[src/rtl/dlc_pkg.sv]
// Shared constants and FSM state encoding for the delay-line controller.
package dlc_pkg;

  localparam int unsigned DLC_WIDTH = 16;
  localparam int unsigned DLC_DEPTH = 8;

  typedef logic [1:0] dlc_state_t;

  localparam dlc_state_t ST_IDLE  = 2'd0;
  localparam dlc_state_t ST_FILL  = 2'd1;
  localparam dlc_state_t ST_RUN   = 2'd2;
  localparam dlc_state_t ST_FLUSH = 2'd3;

endpackage

[src/rtl/dlc_stage_array.sv]
// Enabled data+valid shift array; stage 0 takes the new sample, the last stage falls out.
// DLC_TAP_OUT_EN exposes every stage's data and valid bit.
module dlc_stage_array
  import dlc_pkg::*;
#(
  parameter int unsigned WIDTH = DLC_WIDTH,
  parameter int unsigned DEPTH = DLC_DEPTH
) (
  input  logic             ck,
  input  logic             reset_n,
  input  logic             shift_en,
  input  logic [WIDTH-1:0] shift_data,
  input  logic             shift_valid,
  output logic [WIDTH-1:0] last_data,
  output logic             last_valid,
  output logic             any_valid
`ifdef DLC_TAP_OUT_EN
  ,
  output logic [WIDTH*DEPTH-1:0] stage_data,
  output logic [DEPTH-1:0]       stage_valid
`endif
);

  localparam int unsigned DW = WIDTH * DEPTH;

  logic [DW-1:0]    data_q,  data_d;
  logic [DEPTH-1:0] valid_q, valid_d;

  // Stage k lives at bits [k*WIDTH +: WIDTH]; a shift moves every stage up by one.
  always_comb begin
    data_d  = data_q;
    valid_d = valid_q;
    if (shift_en) begin
      data_d  = {data_q[DW-WIDTH-1:0], shift_data};
      valid_d = {valid_q[DEPTH-2:0], shift_valid};
    end
  end

  always_ff @(posedge ck or negedge reset_n) begin
    if (!reset_n) begin
      data_q  <= '0;
      valid_q <= '0;
    end else begin
      data_q  <= data_d;
      valid_q <= valid_d;
    end
  end

  assign last_data  = data_q[DW-WIDTH +: WIDTH];
  assign last_valid = valid_q[DEPTH-1];
  assign any_valid  = |valid_q;

`ifdef DLC_TAP_OUT_EN
  assign stage_data  = data_q;
  assign stage_valid = valid_q;
`endif

endmodule

[src/rtl/delay_line_ctrl.sv]
// DEPTH-stage sample delay line with ready/valid handshakes and a drain (flush) mode.
// Optional DLC_TAP_OUT_EN adds taps/tap_valid ports mirroring every stage.
module delay_line_ctrl
  import dlc_pkg::*;
#(
  parameter int unsigned WIDTH = DLC_WIDTH,
  parameter int unsigned DEPTH = DLC_DEPTH
) (
  input  logic             ck,
  input  logic             reset_n,
  input  logic             in_valid,
  input  logic [WIDTH-1:0] din,
  output logic             in_ready,
  input  logic             flush,
  output logic             out_valid,
  output logic [WIDTH-1:0] dout,
  input  logic             out_ready,
  output logic [1:0]       state
`ifdef DLC_TAP_OUT_EN
  ,
  output logic [WIDTH*DEPTH-1:0] taps,
  output logic [DEPTH-1:0]       tap_valid
`endif
);

  localparam int unsigned CW = $clog2(DEPTH + 1);

  dlc_state_t       state_q, state_d;
  logic [CW-1:0]    count_q, count_d;
  logic             out_valid_q, out_valid_d;
  logic [WIDTH-1:0] dout_q, dout_d;

  logic             slot_free;
  logic             flushing;
  logic             accept;
  logic             shift_en;
  logic             shift_valid;
  logic [WIDTH-1:0] shift_data;
  logic             load;
  logic [WIDTH-1:0] last_data;
  logic             last_valid;
  logic             any_valid;

  // Handshake and shift control; a flush drains zeros whenever the output slot is free.
  always_comb begin
    slot_free = !out_valid_q || out_ready;
    flushing  = (state_q == ST_FLUSH);
    in_ready  = 1'b0;
    case (state_q)
      ST_IDLE, ST_FILL: in_ready = 1'b1;
      ST_RUN:           in_ready = slot_free;
      default:          in_ready = 1'b0;
    endcase
    accept      = in_valid && in_ready;
    shift_en    = flushing ? slot_free : accept;
    shift_valid = !flushing;
    shift_data  = flushing ? '0 : din;
    load        = shift_en && last_valid;
  end

  dlc_stage_array #(
    .WIDTH (WIDTH),
    .DEPTH (DEPTH)
  ) u_stages (
    .ck          (ck),
    .reset_n     (reset_n),
    .shift_en    (shift_en),
    .shift_data  (shift_data),
    .shift_valid (shift_valid),
    .last_data   (last_data),
    .last_valid  (last_valid),
    .any_valid   (any_valid)
`ifdef DLC_TAP_OUT_EN
    ,
    .stage_data  (taps),
    .stage_valid (tap_valid)
`endif
  );

  // Next state, fill count and output register.
  always_comb begin
    state_d     = state_q;
    count_d     = count_q;
    out_valid_d = out_valid_q;
    dout_d      = dout_q;

    if (shift_en) begin
      count_d = count_q + CW'(shift_valid) - CW'(load);
    end

    if (load) begin
      out_valid_d = 1'b1;
      dout_d      = last_data;
    end else if (out_ready) begin
      out_valid_d = 1'b0;
    end

    case (state_q)
      ST_IDLE: begin
        if (accept) state_d = ST_FILL;
      end
      ST_FILL: begin
        if (flush) begin
          state_d = ST_FLUSH;
        end else if (count_d == CW'(DEPTH)) begin
          state_d = ST_RUN;
        end
      end
      ST_RUN: begin
        if (flush) state_d = ST_FLUSH;
      end
      default: begin
        if (!any_valid && !out_valid_q) state_d = ST_IDLE;
      end
    endcase
  end

  always_ff @(posedge ck or negedge reset_n) begin
    if (!reset_n) begin
      state_q     <= ST_IDLE;
      count_q     <= '0;
      out_valid_q <= 1'b0;
      dout_q      <= '0;
    end else begin
      state_q     <= state_d;
      count_q     <= count_d;
      out_valid_q <= out_valid_d;
      dout_q      <= dout_d;
    end
  end

  assign out_valid = out_valid_q;
  assign dout      = dout_q;
  assign state     = state_q;

endmodule

[config.mk]
export PLATFORM = asap7
export DESIGN_NAME = delay_line_ctrl
export DESIGN_NICKNAME = d
export VERILOG_FILES = /design/src/rtl/dlc_pkg.sv /design/src/rtl/dlc_stage_array.sv /design/src/rtl/delay_line_ctrl.sv
export SDC_FILE = /design/constraint.sdc
export NUM_CORES = 1
export LEC_CHECK = 0
export ABC_CLOCK_PERIOD_IN_PS = 235
export BUFFER_PORTS_ARGS = -buffer_cell BUFx2_ASAP7_75t_R
export CAP_MARGIN = 20
export CORE_MARGIN = 2.5
export CORE_UTILIZATION = 30
export CORNER = BC
export CTS_BUF_LIST = BUFx8_ASAP7_75t_R
export DETAILED_ROUTE_END_ITERATION = 8
export PLACE_DENSITY_LB_ADDON = 0.1
export SLEW_MARGIN = 40
export SYNTH_ARGS = -nofsm -noshare
export SYNTH_HDL_FRONTEND = slang
export SYNTH_SLANG_ARGS = --single-unit
[constraint.sdc]
# times in ps, capacitances in fF
create_clock -name ck -period 235 [get_ports ck]
set_input_delay 11.75 -clock ck [delete_from_list [all_inputs] [get_ports ck]]
set_output_delay 11.75 -clock ck [all_outputs]
set_load 5 [all_outputs]
==> results of run 1 <==
[cell type report]
| class | instances | area share, % |
|---|---|---|
| clock buffer | 17 | 2.415 |
| multi-input combinational | 339 | 28.42 |
| clock inverter | 14 | 2.214 |
| sequential | 159 | 48.94 |
| inverter | 43 | 1.527 |
| timing repair buffer | 117 | 7.707 |
| tap | 132 | 3.125 |
| tie | 159 | 5.647 |
[state kept, by name, indices dropped and copies added (netlist names)]
register and flops:
state 2, out_valid 1, u_stages.valid_q 8, count_q 4
dout 16, u_stages.data_q 128
[worst max-delay path: stages, from the launching register on]
cell,delay (ps)
DFFASRHQNx1,64
OR2x2,29
AO21x2,24
BUFx6f,18
BUFx3,28
AO32x1,28
BUFx2,14
[report_power, final]
part	total, mW	leakage [nW]	switching, mW	internal [mW]
clock network	0.810	3.77	0.435	0.376
logic	1.44	35.1	0.736	0.708
registers	1.94	18.8	0.342	1.60
[stage by stage]
stage	utilization (%)	hold slack [ps]
2_1_floorplan	-	-5.154
4_1_cts	37.98	1.966
3_5_place_dp	34.96	29.02
6_report	37.98	3.427
3_3_place_gp	34.96	28.91
5_1_grt	37.98	3.138
[per-layer routing]
| metal | vias to the layer above | wire length (microns) | global-route usage [%] |
|---|---|---|---|
| M2 | 3252 | 679 | 8.598 |
| M3 | 128 | 768 | 7.453 |
| M6 | 0 | 0 | 0 |
| M4 | 26 | 100 | 1.546 |
| M1 | 2271 | - | - |
| M7 | - | 0 | 0 |
| M5 | 0 | 26 | 0.8582 |
[repair_timing]
action / in CTS / in global routing
endpoints found under the hold margin: 62 / 0
resized for setup: 1 / 0
setup endpoints to repair: 1 / 0
hold buffers: 56 / 0
[worst paths after layout]
check,cells past startpoint,from,end
min in group ck,5,flush,state[0]
worst min-delay path,4,reset_n,u_stages.data_q[95]
worst max-delay path,6,state[1],u_stages.data_q[5]
max in group asynchronous,4,reset_n,count_q[2]
worst min register to register,1,u_stages.data_q[126],u_stages.data_q[126]
worst max register to register,6,state[1],u_stages.data_q[5]
[cells by family after synthesis]
| kind of cell | synth area share [%] |
|---|---|
| xor gates and xnor gates | 0.8012 |
| AOI/OAI and AO/OA | 19.29 |
| DFF | 60.22 |
| buffers and inverters | 4.792 |
| and+or+nand+nor | 14.86 |
| other | 0.04370 |
[cells in the final DEF (no fill, tap or decap), types with 2 or more instances in the layout]
cell and n:
AO21x2 2, BUFx8 17, TIEHIx1 159, OR4x1 2, DFFASRHQNx1 159, OR3x1 4, INVx3 2, INVx5 5
AOI21x1 119, BUFx3 11, OA211x2 2, NAND2x1 22, AND4x1 4, OA21x2 24, XNOR2x2 5, OR2x2 4
BUFx2 95, CKINVDCx6p67 2, INVx1 43, NOR2x1 3, AND3x1 22, CKINVDCx5p33 4, AND2x2 102, AO32x1 16
BUFx6f 11
==> results.md, run 1 <==
- Status: complete, no violations
- CTS H-tree depth: 4
- Wirelength per Cell: ~1.6 microns
- Largest net degree at the start of global routing: 43
- Antenna cells: 0
- Syn avg cell area: 0.1729 sq um
- Gp weighted congestion: about 0.53
- Die extent in x: 23.27 microns
- Sequential area share after synthesis: 60.22%
- Slew Limit Fails: 0
- Residual DRC: 0
- Routed vias: approximately 5700
- Post-Syn Instances: between 500 and 600
- DRT iter0 DRCs: between 100 and 150
- Synth area leaders: DFFASRHQNx1 60%, AOI21x1 14%, AND2x2 8.9%, OA21x2 2.4%, AND3x1 1.9%
- Initial Utilization: roughly 31%
- Die area: about 540 sq um
- Peak supply drop: 6.147 mV
- Leak: around 58 nW
- Vias in the first global route: approximately 5500
- Global-route usage over all layers: ~3.8%
- Synth top area share: around 60%
- FF/Latch Area: between 60 and 70 sq um
- Core ar.: around 320 sq um
- Worst Max-Slew Pin Slew: about 150 ps
- Setup Buffers After CTS: 0
- Final wirelength: approximately 1.6 mm
- Pwr Density: between 30000 and 40000 nW/um^2
- R2R setup slack: 11 ps
- Post-DP HPWL: between 1 and 1.5 mm
- Critical path endpoint category: flop
- Max-slew headroom: 51.99%
- FILL cells: between 1500 and 2000
- Most used DFF post-synth: DFFASRHQNx1
- Syn-to-layout area delta: 23.04%
- Global-route wire length before repair: between 2 and 3 mm
- Final Hold Fails: 0
- Path type of the worst min-delay path: input pin to asynchronous set/reset pin
- Post-place instance area: roughly 110 sq um
- Yosys Warn Count: 1
- IO Pins: 41
- Design Area, Final: ~120 sq um
- Most frequent cells after synthesis: 159 x DFFASRHQNx1, 119 x AOI21x1, 102 x AND2x2
- Post-route setup TNS: 0 ps
- Layout Cells excl Fill: just under 1000
- Period utilization: between 90% and 100%
- Drt pass-1 iters: 4
- Setup Viol. Count Final: 0
- Count of cell types in the netlist: 27
- Total power: 4.196 mW
- Synthesized flop and latch total: between 150 and 200
- Skew-Pair Late Insertion Delay: between 50 and 60 ps
- Most area-hungry cell type in the Yosys netlist: DFFASRHQNx1
- Placed cells: between 800 and 900
- Setup Skew: between 8 and 9 ps
- Final min period: between 200 and 250 ps
- Worst Path Arrival: around 260 ps
- Clk sinks: approximately 160
- Vias per std cell: 5.793
- Num CTS Buffers: 17
- Worst-path fanout max: 21
- Final antenna-violating net count: 0
- GRT Residual Overflow: 0
- Clock-pin slew on the worst setup and hold paths: between 15 and 20 ps
- Setup ws final: ~11 ps
- Max cap viols: 0
- Post-layout nets: 857
- Port bufs: 40
- Highest Clock Rate: 4461 MHz
- Post-synthesis async set-or-reset flop share: 100.0%
- Worst Path Class, Setup: flop to flop
- CTS tree: built
- Top-count cell post-synth: DFFASRHQNx1
- CP startpoint kind: flop
- Multi-input logic area: about 35 sq um
- FP Rows: 66
- CP required: approximately 270 ps
- RSZ-0062 raised after global routing: false
- Synth Cell Area: between 100 and 150 sq um
- Pre-CTS setup slack: about 16 ps
- Die Y: between 20 and 25 microns
- Max clock buf depth: 2
- CTS root buf: BUFx8
- Layout cell share with drive strength beyond 1: between 30% and 40%
(Power assumes the default switching activity.)
==> run 2, diff against run 1 <==
SYNTH_HIERARCHICAL = 1   (was default)
SYNTH_MINIMUM_KEEP_SIZE = 0   (was default)
==> run 2 against run 1 <==
Power rose by 28%. Sequential share of layout area fell by 1.5 points. Utilization fell by 2.0 points. Clock-buffer cell count rose by 1. Highest routed layer unchanged.
==> results.md, run 2 <==
- Die Y: 24.00 microns (was 23.27 microns)
- CP required: 269 ps (was 272 ps)
- Max-slew headroom: 61.38% (was 51.99%)
- Residual DRC: 0 (unchanged)
- Die extent in x: 24.00 microns (was 23.27 microns)
- M3 wire length: 713 microns (was 768 microns)
- Setup Skew: 3.405 ps (was 8.772 ps)
- Yosys Warn Count: 33 (was 1)
- CTS H-tree depth: 4 (unchanged)
- Worst Path Arrival: 265 ps (was 261 ps)
- Final antenna-violating net count: 0 (unchanged)
- Initial Utilization: 30.66% (was 30.87%)
- Global-route wire length before repair: 2.736 mm (was 2.716 mm)
- Final Hold Fails: 0 (unchanged)
- Largest Register: u_stages/data_q (was u_stages.data_q)
- FP Rows: 69 (was 66)
- Port bufs: 40 (unchanged)
- Synthesized flop and latch total: 159 (unchanged)
- Post-layout nets: 980 (was 857)
- Peak supply drop: 12.71 mV (was 6.147 mV)
- Max reg flops: 128 (unchanged)
- Max clock buf depth: 2 (unchanged)
- Routed vias: 6023 (was 5677)
- IO Pins: 41 (unchanged)
- Post-DP HPWL: 1.072 mm (was 1.112 mm)
- Largest net degree at the start of global routing: 79 (was 43)
- Leak: 59.16 nW (was 57.68 nW)
- Vias in the first global route: 5577 (was 5530)
- Antenna cells: 0 (unchanged)
- Most area-hungry cell type in the Yosys netlist: DFFASRHQNx1 (unchanged)
- Post-place instance area: 119.4 sq um (was 113.4 sq um)
- Syn avg cell area: 0.1475 sq um (was 0.1729 sq um)
- Count of cell types in the netlist: 34 (was 27)
- Status: complete, no violations (unchanged)
- Synth area leaders: DFFASRHQNx1 56%, OA21x2 12%, NAND2x1 10%, INVx1 5.8%, AO21x1 2.7% (was DFFASRHQNx1 60%, AOI21x1 14%, AND2x2 8.9%, OA21x2 2.4%, AND3x1 1.9%)
- Highest Clock Rate: 4327 MHz (was 4461 MHz)
- Pwr Density: 42160 nW/um^2 (was 34070 nW/um^2)
- RSZ-0062 raised after global routing: false (unchanged)
- Layout cell share with drive strength beyond 1: 31.28% (was 34.08%)
- Post-synthesis async set-or-reset flop share: 100.0% (unchanged)
- Global-route usage over all layers: 3.564% (was 3.784%)
- Final min period: 231.1 ps (was 224.2 ps)
- Critical path endpoint category: flop (unchanged)
- FILL cells: 1787 (was 1580)
- Max cap viols: 0 (unchanged)
- Period utilization: 98.34% (was 95.40%)
- Most frequent cells in the layout: 159 x DFFASRHQNx1, 159 x TIEHIx1, 144 x INVx1, 123 x OA21x2, 116 x NAND2x1 (was 159 x DFFASRHQNx1, 159 x TIEHIx1, 119 x AOI21x1, 102 x AND2x2, 95 x BUFx2)
- Final wirelength: 1.615 mm (was 1.575 mm)
- Post-Syn Instances: 734 (was 579)
- Worst Path Class, Setup: flop to flop (unchanged)
- Clk sinks: 159 (unchanged)
- Worst Max-Slew Pin Slew: 123.6 ps (was 153.6 ps)
- Slowest stage cell, crit path: DFFASRHQNx1 (unchanged)
- Vias per std cell: 5.426 (was 5.793)
- Synth Cell Area: 108.3 sq um (was 100.1 sq um)
- Buf/Inv on CP: 2 (was 3)
- Most used DFF post-synth: DFFASRHQNx1 (unchanged)
- Clock-pin slew on the worst setup and hold paths: 14 ps (was 16 ps)
- Total power: 5.359 mW (was 4.196 mW)
- Num CTS Buffers: 17 (unchanged)
- Setup Buffers After CTS: 0 (unchanged)
- Synth top area share: 55.67% (was 60.22%)
- Worst-path fanout max: 78 (was 21)
- Gp weighted congestion: 0.5299 (was 0.5280)
- Post-route setup TNS: 0 ps (unchanged)
- Design Area, Final: 127.1 sq um (was 123.2 sq um)
- Slew Limit Fails: 0 (unchanged)
- DR WL M4: 93 microns (was 100 microns)
- DRT iter0 DRCs: 79 (was 129)
- Drt pass-1 iters: 3 (was 4)
- Die area: 575.9 sq um (was 541.3 sq um)
- Crit-path max cell delay: 52 ps (was 64 ps)
- Most frequent cells after synthesis: 159 x DFFASRHQNx1, 144 x INVx1, 124 x NAND2x1 (was 159 x DFFASRHQNx1, 119 x AOI21x1, 102 x AND2x2)
- Sequential area share after synthesis: 55.67% (was 60.22%)
- Top-count cell post-synth: DFFASRHQNx1 (unchanged)
- Setup Viol. Count Final: 0 (unchanged)
- Crit-path leading delay family: flip-flops (unchanged)
- Skew-Pair Late Insertion Delay: 49 ps (was 54 ps)
- Wirelength per Cell: 1.455 microns (was 1.607 microns)
- CTS tree: built (unchanged)
- CP startpoint kind: flop (unchanged)
- Syn-to-layout area delta: 17.40% (was 23.04%)
- WL M2: 783 microns (was 679 microns)
- Path type of the worst min-delay path: input pin to flop (was input pin to asynchronous set/reset pin)
- CTS root buf: BUFx8 (unchanged)
- Core ar.: 353.1 sq um (was 324.3 sq um)
- Min Hold Slack: 8.544 ps (was 3.427 ps)
- Crit-path cells: NOR2x2 > OAI21x1 > INVx3 > BUFx24 > NAND2x2 > OA21x2 (was OR2x2 > AO21x2 > BUFx6f > BUFx3 > AO32x1 > BUFx2)
- GRT Residual Overflow: 0 (unchanged)
[run 2: changes by cell type after synthesis, moves of 3 or more]
cell and change:
BUFx3 -8, BUFx4f +12, NAND2x1 +102, BUFx6f +11, AND2x2 -82, AO32x1 -16, AND3x1 -4, OA21x2 +99
AOI21x1 -118, BUFx12f +3, AO21x1 +30, INVx1 +101, NOR2x1 +15
[run 2: worst paths after layout]
| kind | startpoint | endpoint | slack [ps] | depth (start not counted) |
|---|---|---|---|---|
| min in group asynchronous | reset_n | dout[7] | 10 | 5 |
| max in group asynchronous | reset_n | state[1] | 181 | 5 |
| worst max-delay path | state[1] | u_stages/data_q[25] | 4 | 6 |
| worst max register to register | state[1] | u_stages/data_q[25] | 4 | 6 |
| worst min register to register | u_stages/data_q[52] | u_stages/data_q[68] | 45 | 2 |
| worst min-delay path | flush | state[0] | 9 | 4 |
[run 2: where the power goes]
part	internal, mW	leakage [nW]	total (mW)	switching [mW]
Combinational	1.28	36.7	2.48	1.20
Clock	0.378	3.56	0.779	0.402
Sequential	1.76	18.9	2.10	0.331
[run 2: layer usage]
layer  part of all wire, %  vias up  GRT usage, %
M7                       0        -             0
M6                       0        0             0
M5                     1.5        0        0.9345
M4                     5.8       18         1.406
M3                      44      134         6.454
M2                      48     3349         8.684
M1                       -     2522             -
[run 2: per-stage QoR]
step / instances / setup slack, ps / util (%)
after global placement: 1037 / 24.45 / 33.80
after CTS: 1110 / 19.11 / 35.86
after global routing: 1110 / 0.5426 / 36.00
final: 1110 / 3.909 / 36.00
after detailed placement: 1037 / 21.90 / 33.80
after floorplan: 891 / 9.470 / -
[run 2: cell type report]
| class | instances | area (sq um) | share of cell area [%] |
|---|---|---|---|
| Sequential cell | 159 | 60.27 | 47.42 |
| Multi-Input combinational cell | 371 | 35.87 | 28.22 |
| Clock inverter | 14 | 1.137 | 0.8947 |
| Inverter | 146 | 6.459 | 5.081 |
| Clock buffer | 18 | 3.149 | 2.478 |
| Tie cell | 159 | 6.955 | 5.471 |
| Timing Repair Buffer | 105 | 9.244 | 7.272 |
| Tap cell | 138 | 4.024 | 3.166 |
[run 2: logic make-up (layout without fill, tap and decap cells)]
logic type / count (synthesis) / count (layout) / synth area share [%]
buf+inv: 202 / 283 / 11.55
flops: 159 / 159 / 55.67
xor+xnor: 4 / 4 / 0.5925
compound gates: 169 / 169 / 15.92
simple gates: 198 / 198 / 16.19
other cells: 2 / 159 / 0.08080
[run 2: timing repair]
item	CTS	global route
resized for setup	0	8
endpoints found under the hold margin	137	0
setup endpoints to repair	0	26
hold buffers	41	0
[run 2: worst register-to-register path, delay by kind of cell (launching register included)]
kind                   cells  stage delay (ps)
buffers and inverters      2               44
AOI/OAI and AO/OA          2               42
DFF                        1               52
and+or+nand+nor            2               79
==> run 3, diff against run 2 <==
PLACE_DENSITY = 0.46   (was default)
PLACE_DENSITY_LB_ADDON = default   (was 0.1)
==> run 3 against run 2 <==
The run now ends with setup timing unresolved. Routed wire length is 2.5% lower. Clock power is 2% lower. Die area stayed put. First-iteration DRC count is 120% higher. Utilization is 0.38 points lower. Cell area is 1.1% lower. Clock skew is 0.11 ps higher. Sequential power hardly changed. Global-route usage is 0.12 points lower. Sequential share of layout area is 0.51 points higher. Maximum frequency is 13% lower. Cell count is 0.36% lower. Critical endpoint is now u_stages/data_q[110].
==> results.md, run 3 (synthesis results as in run 2) <==
- GRT Residual Overflow: 0 (unchanged)
- Global-route usage over all layers: 3.445% (was 3.564%)
- RSZ-0062 raised after global routing: false (unchanged)
- Final min period: 266.8 ps (was 231.1 ps)
- Post-DP HPWL: 1.050 mm (was 1.072 mm)
- Drt pass-1 iters: 4 (was 3)
- CTS H-tree depth: 4 (unchanged)
- Skew-Pair Late Insertion Delay: 48 ps (was 49 ps)
- R2R setup slack: -32 ps (was 4 ps)
- Largest Register: u_stages/data_q (unchanged)
- Post-layout nets: 976 (was 980)
- Max cap viols: 0 (unchanged)
- Leak: 57.67 nW (was 59.16 nW)
- CP startpoint kind: flop (unchanged)
- Worst Max-Slew Pin Slew: 198.2 ps (was 123.6 ps)
- Initial Utilization: 30.66% (unchanged)
- Die extent in x: 24.00 microns (unchanged)
- Antenna cells: 0 (unchanged)
- Vias in the first global route: 5562 (was 5577)
- Wirelength per Cell: 1.424 microns (was 1.455 microns)
- Path type of the worst min-delay path: input pin to asynchronous set/reset pin (was input pin to flop)
- CTS root buf: BUFx8 (unchanged)
- Period utilization: 113.5% (was 98.34%)
- Syn-to-layout area delta: 16.16% (was 17.40%)
- Routed vias: 6037 (was 6023)
- Global-route wire length before repair: 2.661 mm (was 2.736 mm)
- Clock-pin slew on the worst setup and hold paths: 14 ps (about the same)
- Max-slew headroom: 38.07% (was 61.38%)
- Reg-to-reg startpoint: state[1] (unchanged)
- Worst Path Class, Setup: flop to flop (unchanged)
- Gp weighted congestion: 0.5170 (was 0.5299)
- Final antenna-violating net count: 0 (unchanged)
- Num CTS Buffers: 17 (unchanged)
- Core ar.: 353.1 sq um (unchanged)
- Status: finished with violations (was complete, no violations)
- Final Hold Fails: 0 (unchanged)
- Pwr Density: 41860 nW/um^2 (was 42160 nW/um^2)
- FILL cells: 1796 (was 1787)
- Crit path from: state[1] (unchanged)
- Die area: 575.9 sq um (unchanged)
- Violated checks: setup timing
- Setup Skew: 3.515 ps (was 3.405 ps)
- Vias per std cell: 5.458 (was 5.426)
- Slew Limit Fails: 0 (unchanged)
- Setup ws final: -31.81 ps (was 3.909 ps)
- Port bufs: 40 (unchanged)
- IO Pins: 41 (unchanged)
- Residual DRC: 0 (unchanged)
- Worst-path fanout max: 109 (was 78)
- Min Hold Slack: 6.535 ps (was 8.544 ps)
- DRT iter0 DRCs: 175 (was 79)
- Max clock buf depth: 2 (unchanged)
- Layout cell share with drive strength beyond 1: 29.96% (was 31.28%)
- CTS tree: built (unchanged)
- FP Rows: 69 (unchanged)
- CP required: 268 ps (was 269 ps)
- Most frequent cells in the layout: 159 x DFFASRHQNx1, 159 x TIEHIx1, 146 x INVx1, 124 x NAND2x1, 123 x OA21x2 (was 159 x DFFASRHQNx1, 159 x TIEHIx1, 144 x INVx1, 123 x OA21x2, 116 x NAND2x1)
- Critical path endpoint category: flop (unchanged)
- Critical Path Sink: u_stages/data_q[110] (was u_stages/data_q[25])
- Post_cts resized: 0 (unchanged)
- Worst Path Arrival: 300 ps (was 265 ps)
- Highest Clock Rate: 3748 MHz (was 4327 MHz)
- Setup Viol. Count Final: 46 (was 0)
- Peak supply drop: 11.06 mV (was 12.71 mV)
- R2R depth: 6 (unchanged)
- Largest net degree at the start of global routing: 110 (was 79)
- Die Y: 24.00 microns (unchanged)
- Final wirelength: 1.575 mm (was 1.615 mm)
- Post-route setup TNS: -882.4 ps (was 0 ps)
- Worst reg2reg path endpoint: u_stages/data_q[110] (was u_stages/data_q[25])
- Clk sinks: 159 (unchanged)
- Max reg flops: 128 (unchanged)
## run 3: cell types whose count changed in the layout (fill, tap and decap cells not counted), sizes merged
cell,change
BUF,-3
INV,-1
## run 3: critical path: stages, from the launching register on
cell and delay, ps:
DFFASRHQNx1 55, OR3x1 31, OAI21x1 14, INVx3 14
BUFx24 26, NAND2x1 29, OA21x2 19
## run 3: per-layer routing
layer  global-route usage (%)  vias up  wire length (microns)
M4                      1.486       22                     92
M2                      8.268     3376                    755
M6                          0        0                      0
M1                          -     2514                      -
M5                     0.9140        0                     25
M3                      6.242      125                    701
M7                          0        -                      0
## run 3: stage by stage
| step | worst slack, ps | total power [mW] | util (%) | instance area (sq um) | std cells |
|---|---|---|---|---|---|
| after global placement | 19.28 | 4.499 | 33.55 | 118.5 | 1032 |
| after detailed placement | 14.84 | 4.511 | 33.55 | 118.5 | 1032 |
| after floorplan | 9.470 | 4.421 | - | 115.1 | 891 |
| after global routing | 1.400 | 5.478 | 35.62 | 125.8 | 1106 |
| final | -31.81 | 5.264 | 35.62 | 125.8 | 1106 |
| after CTS | 11.36 | 5.291 | 35.57 | 125.6 | 1104 |
## run 3: power by group
part | switching (mW) | total, mW | internal (mW)
Combinational | 1.18 | 2.41 | 1.23
Sequential | 0.326 | 2.09 | 1.76
Clock | 0.379 | 0.766 | 0.387
Total | 1.88 | 5.26 | 3.38
## run 3: layout make-up
type	instances	area, sq um	share of cell area (%)
clock buffers	19	3.324	2.643
clock inverters	13	0.8894	0.7072
inverters	146	6.459	5.136
multi-input cells	371	35.40	28.15
flip-flops and latches	159	60.27	47.92
well taps	138	4.024	3.200
tie cells	159	6.955	5.530
repair buffers	101	8.442	6.712
## run 3: timing repair
action	4_1_cts	5_1_grt
hold buffers	40	0
hold endpoints to repair	50	0
endpoints found under the setup margin	0	44
setup buffers	0	2
## run 3: worst min path at each step
stage / cells past startpoint / end / from / slack [ps]
after floorplan: 0 / count_q[0] / reset_n / -5
after global placement: 1 / u_stages/data_q[57] / reset_n / 28
after detailed placement: 1 / u_stages/data_q[52] / reset_n / 28
after CTS: 4 / state[0] / flush / 6
after global routing: 4 / state[0] / flush / 6
final: 4 / dout[5] / reset_n / 7
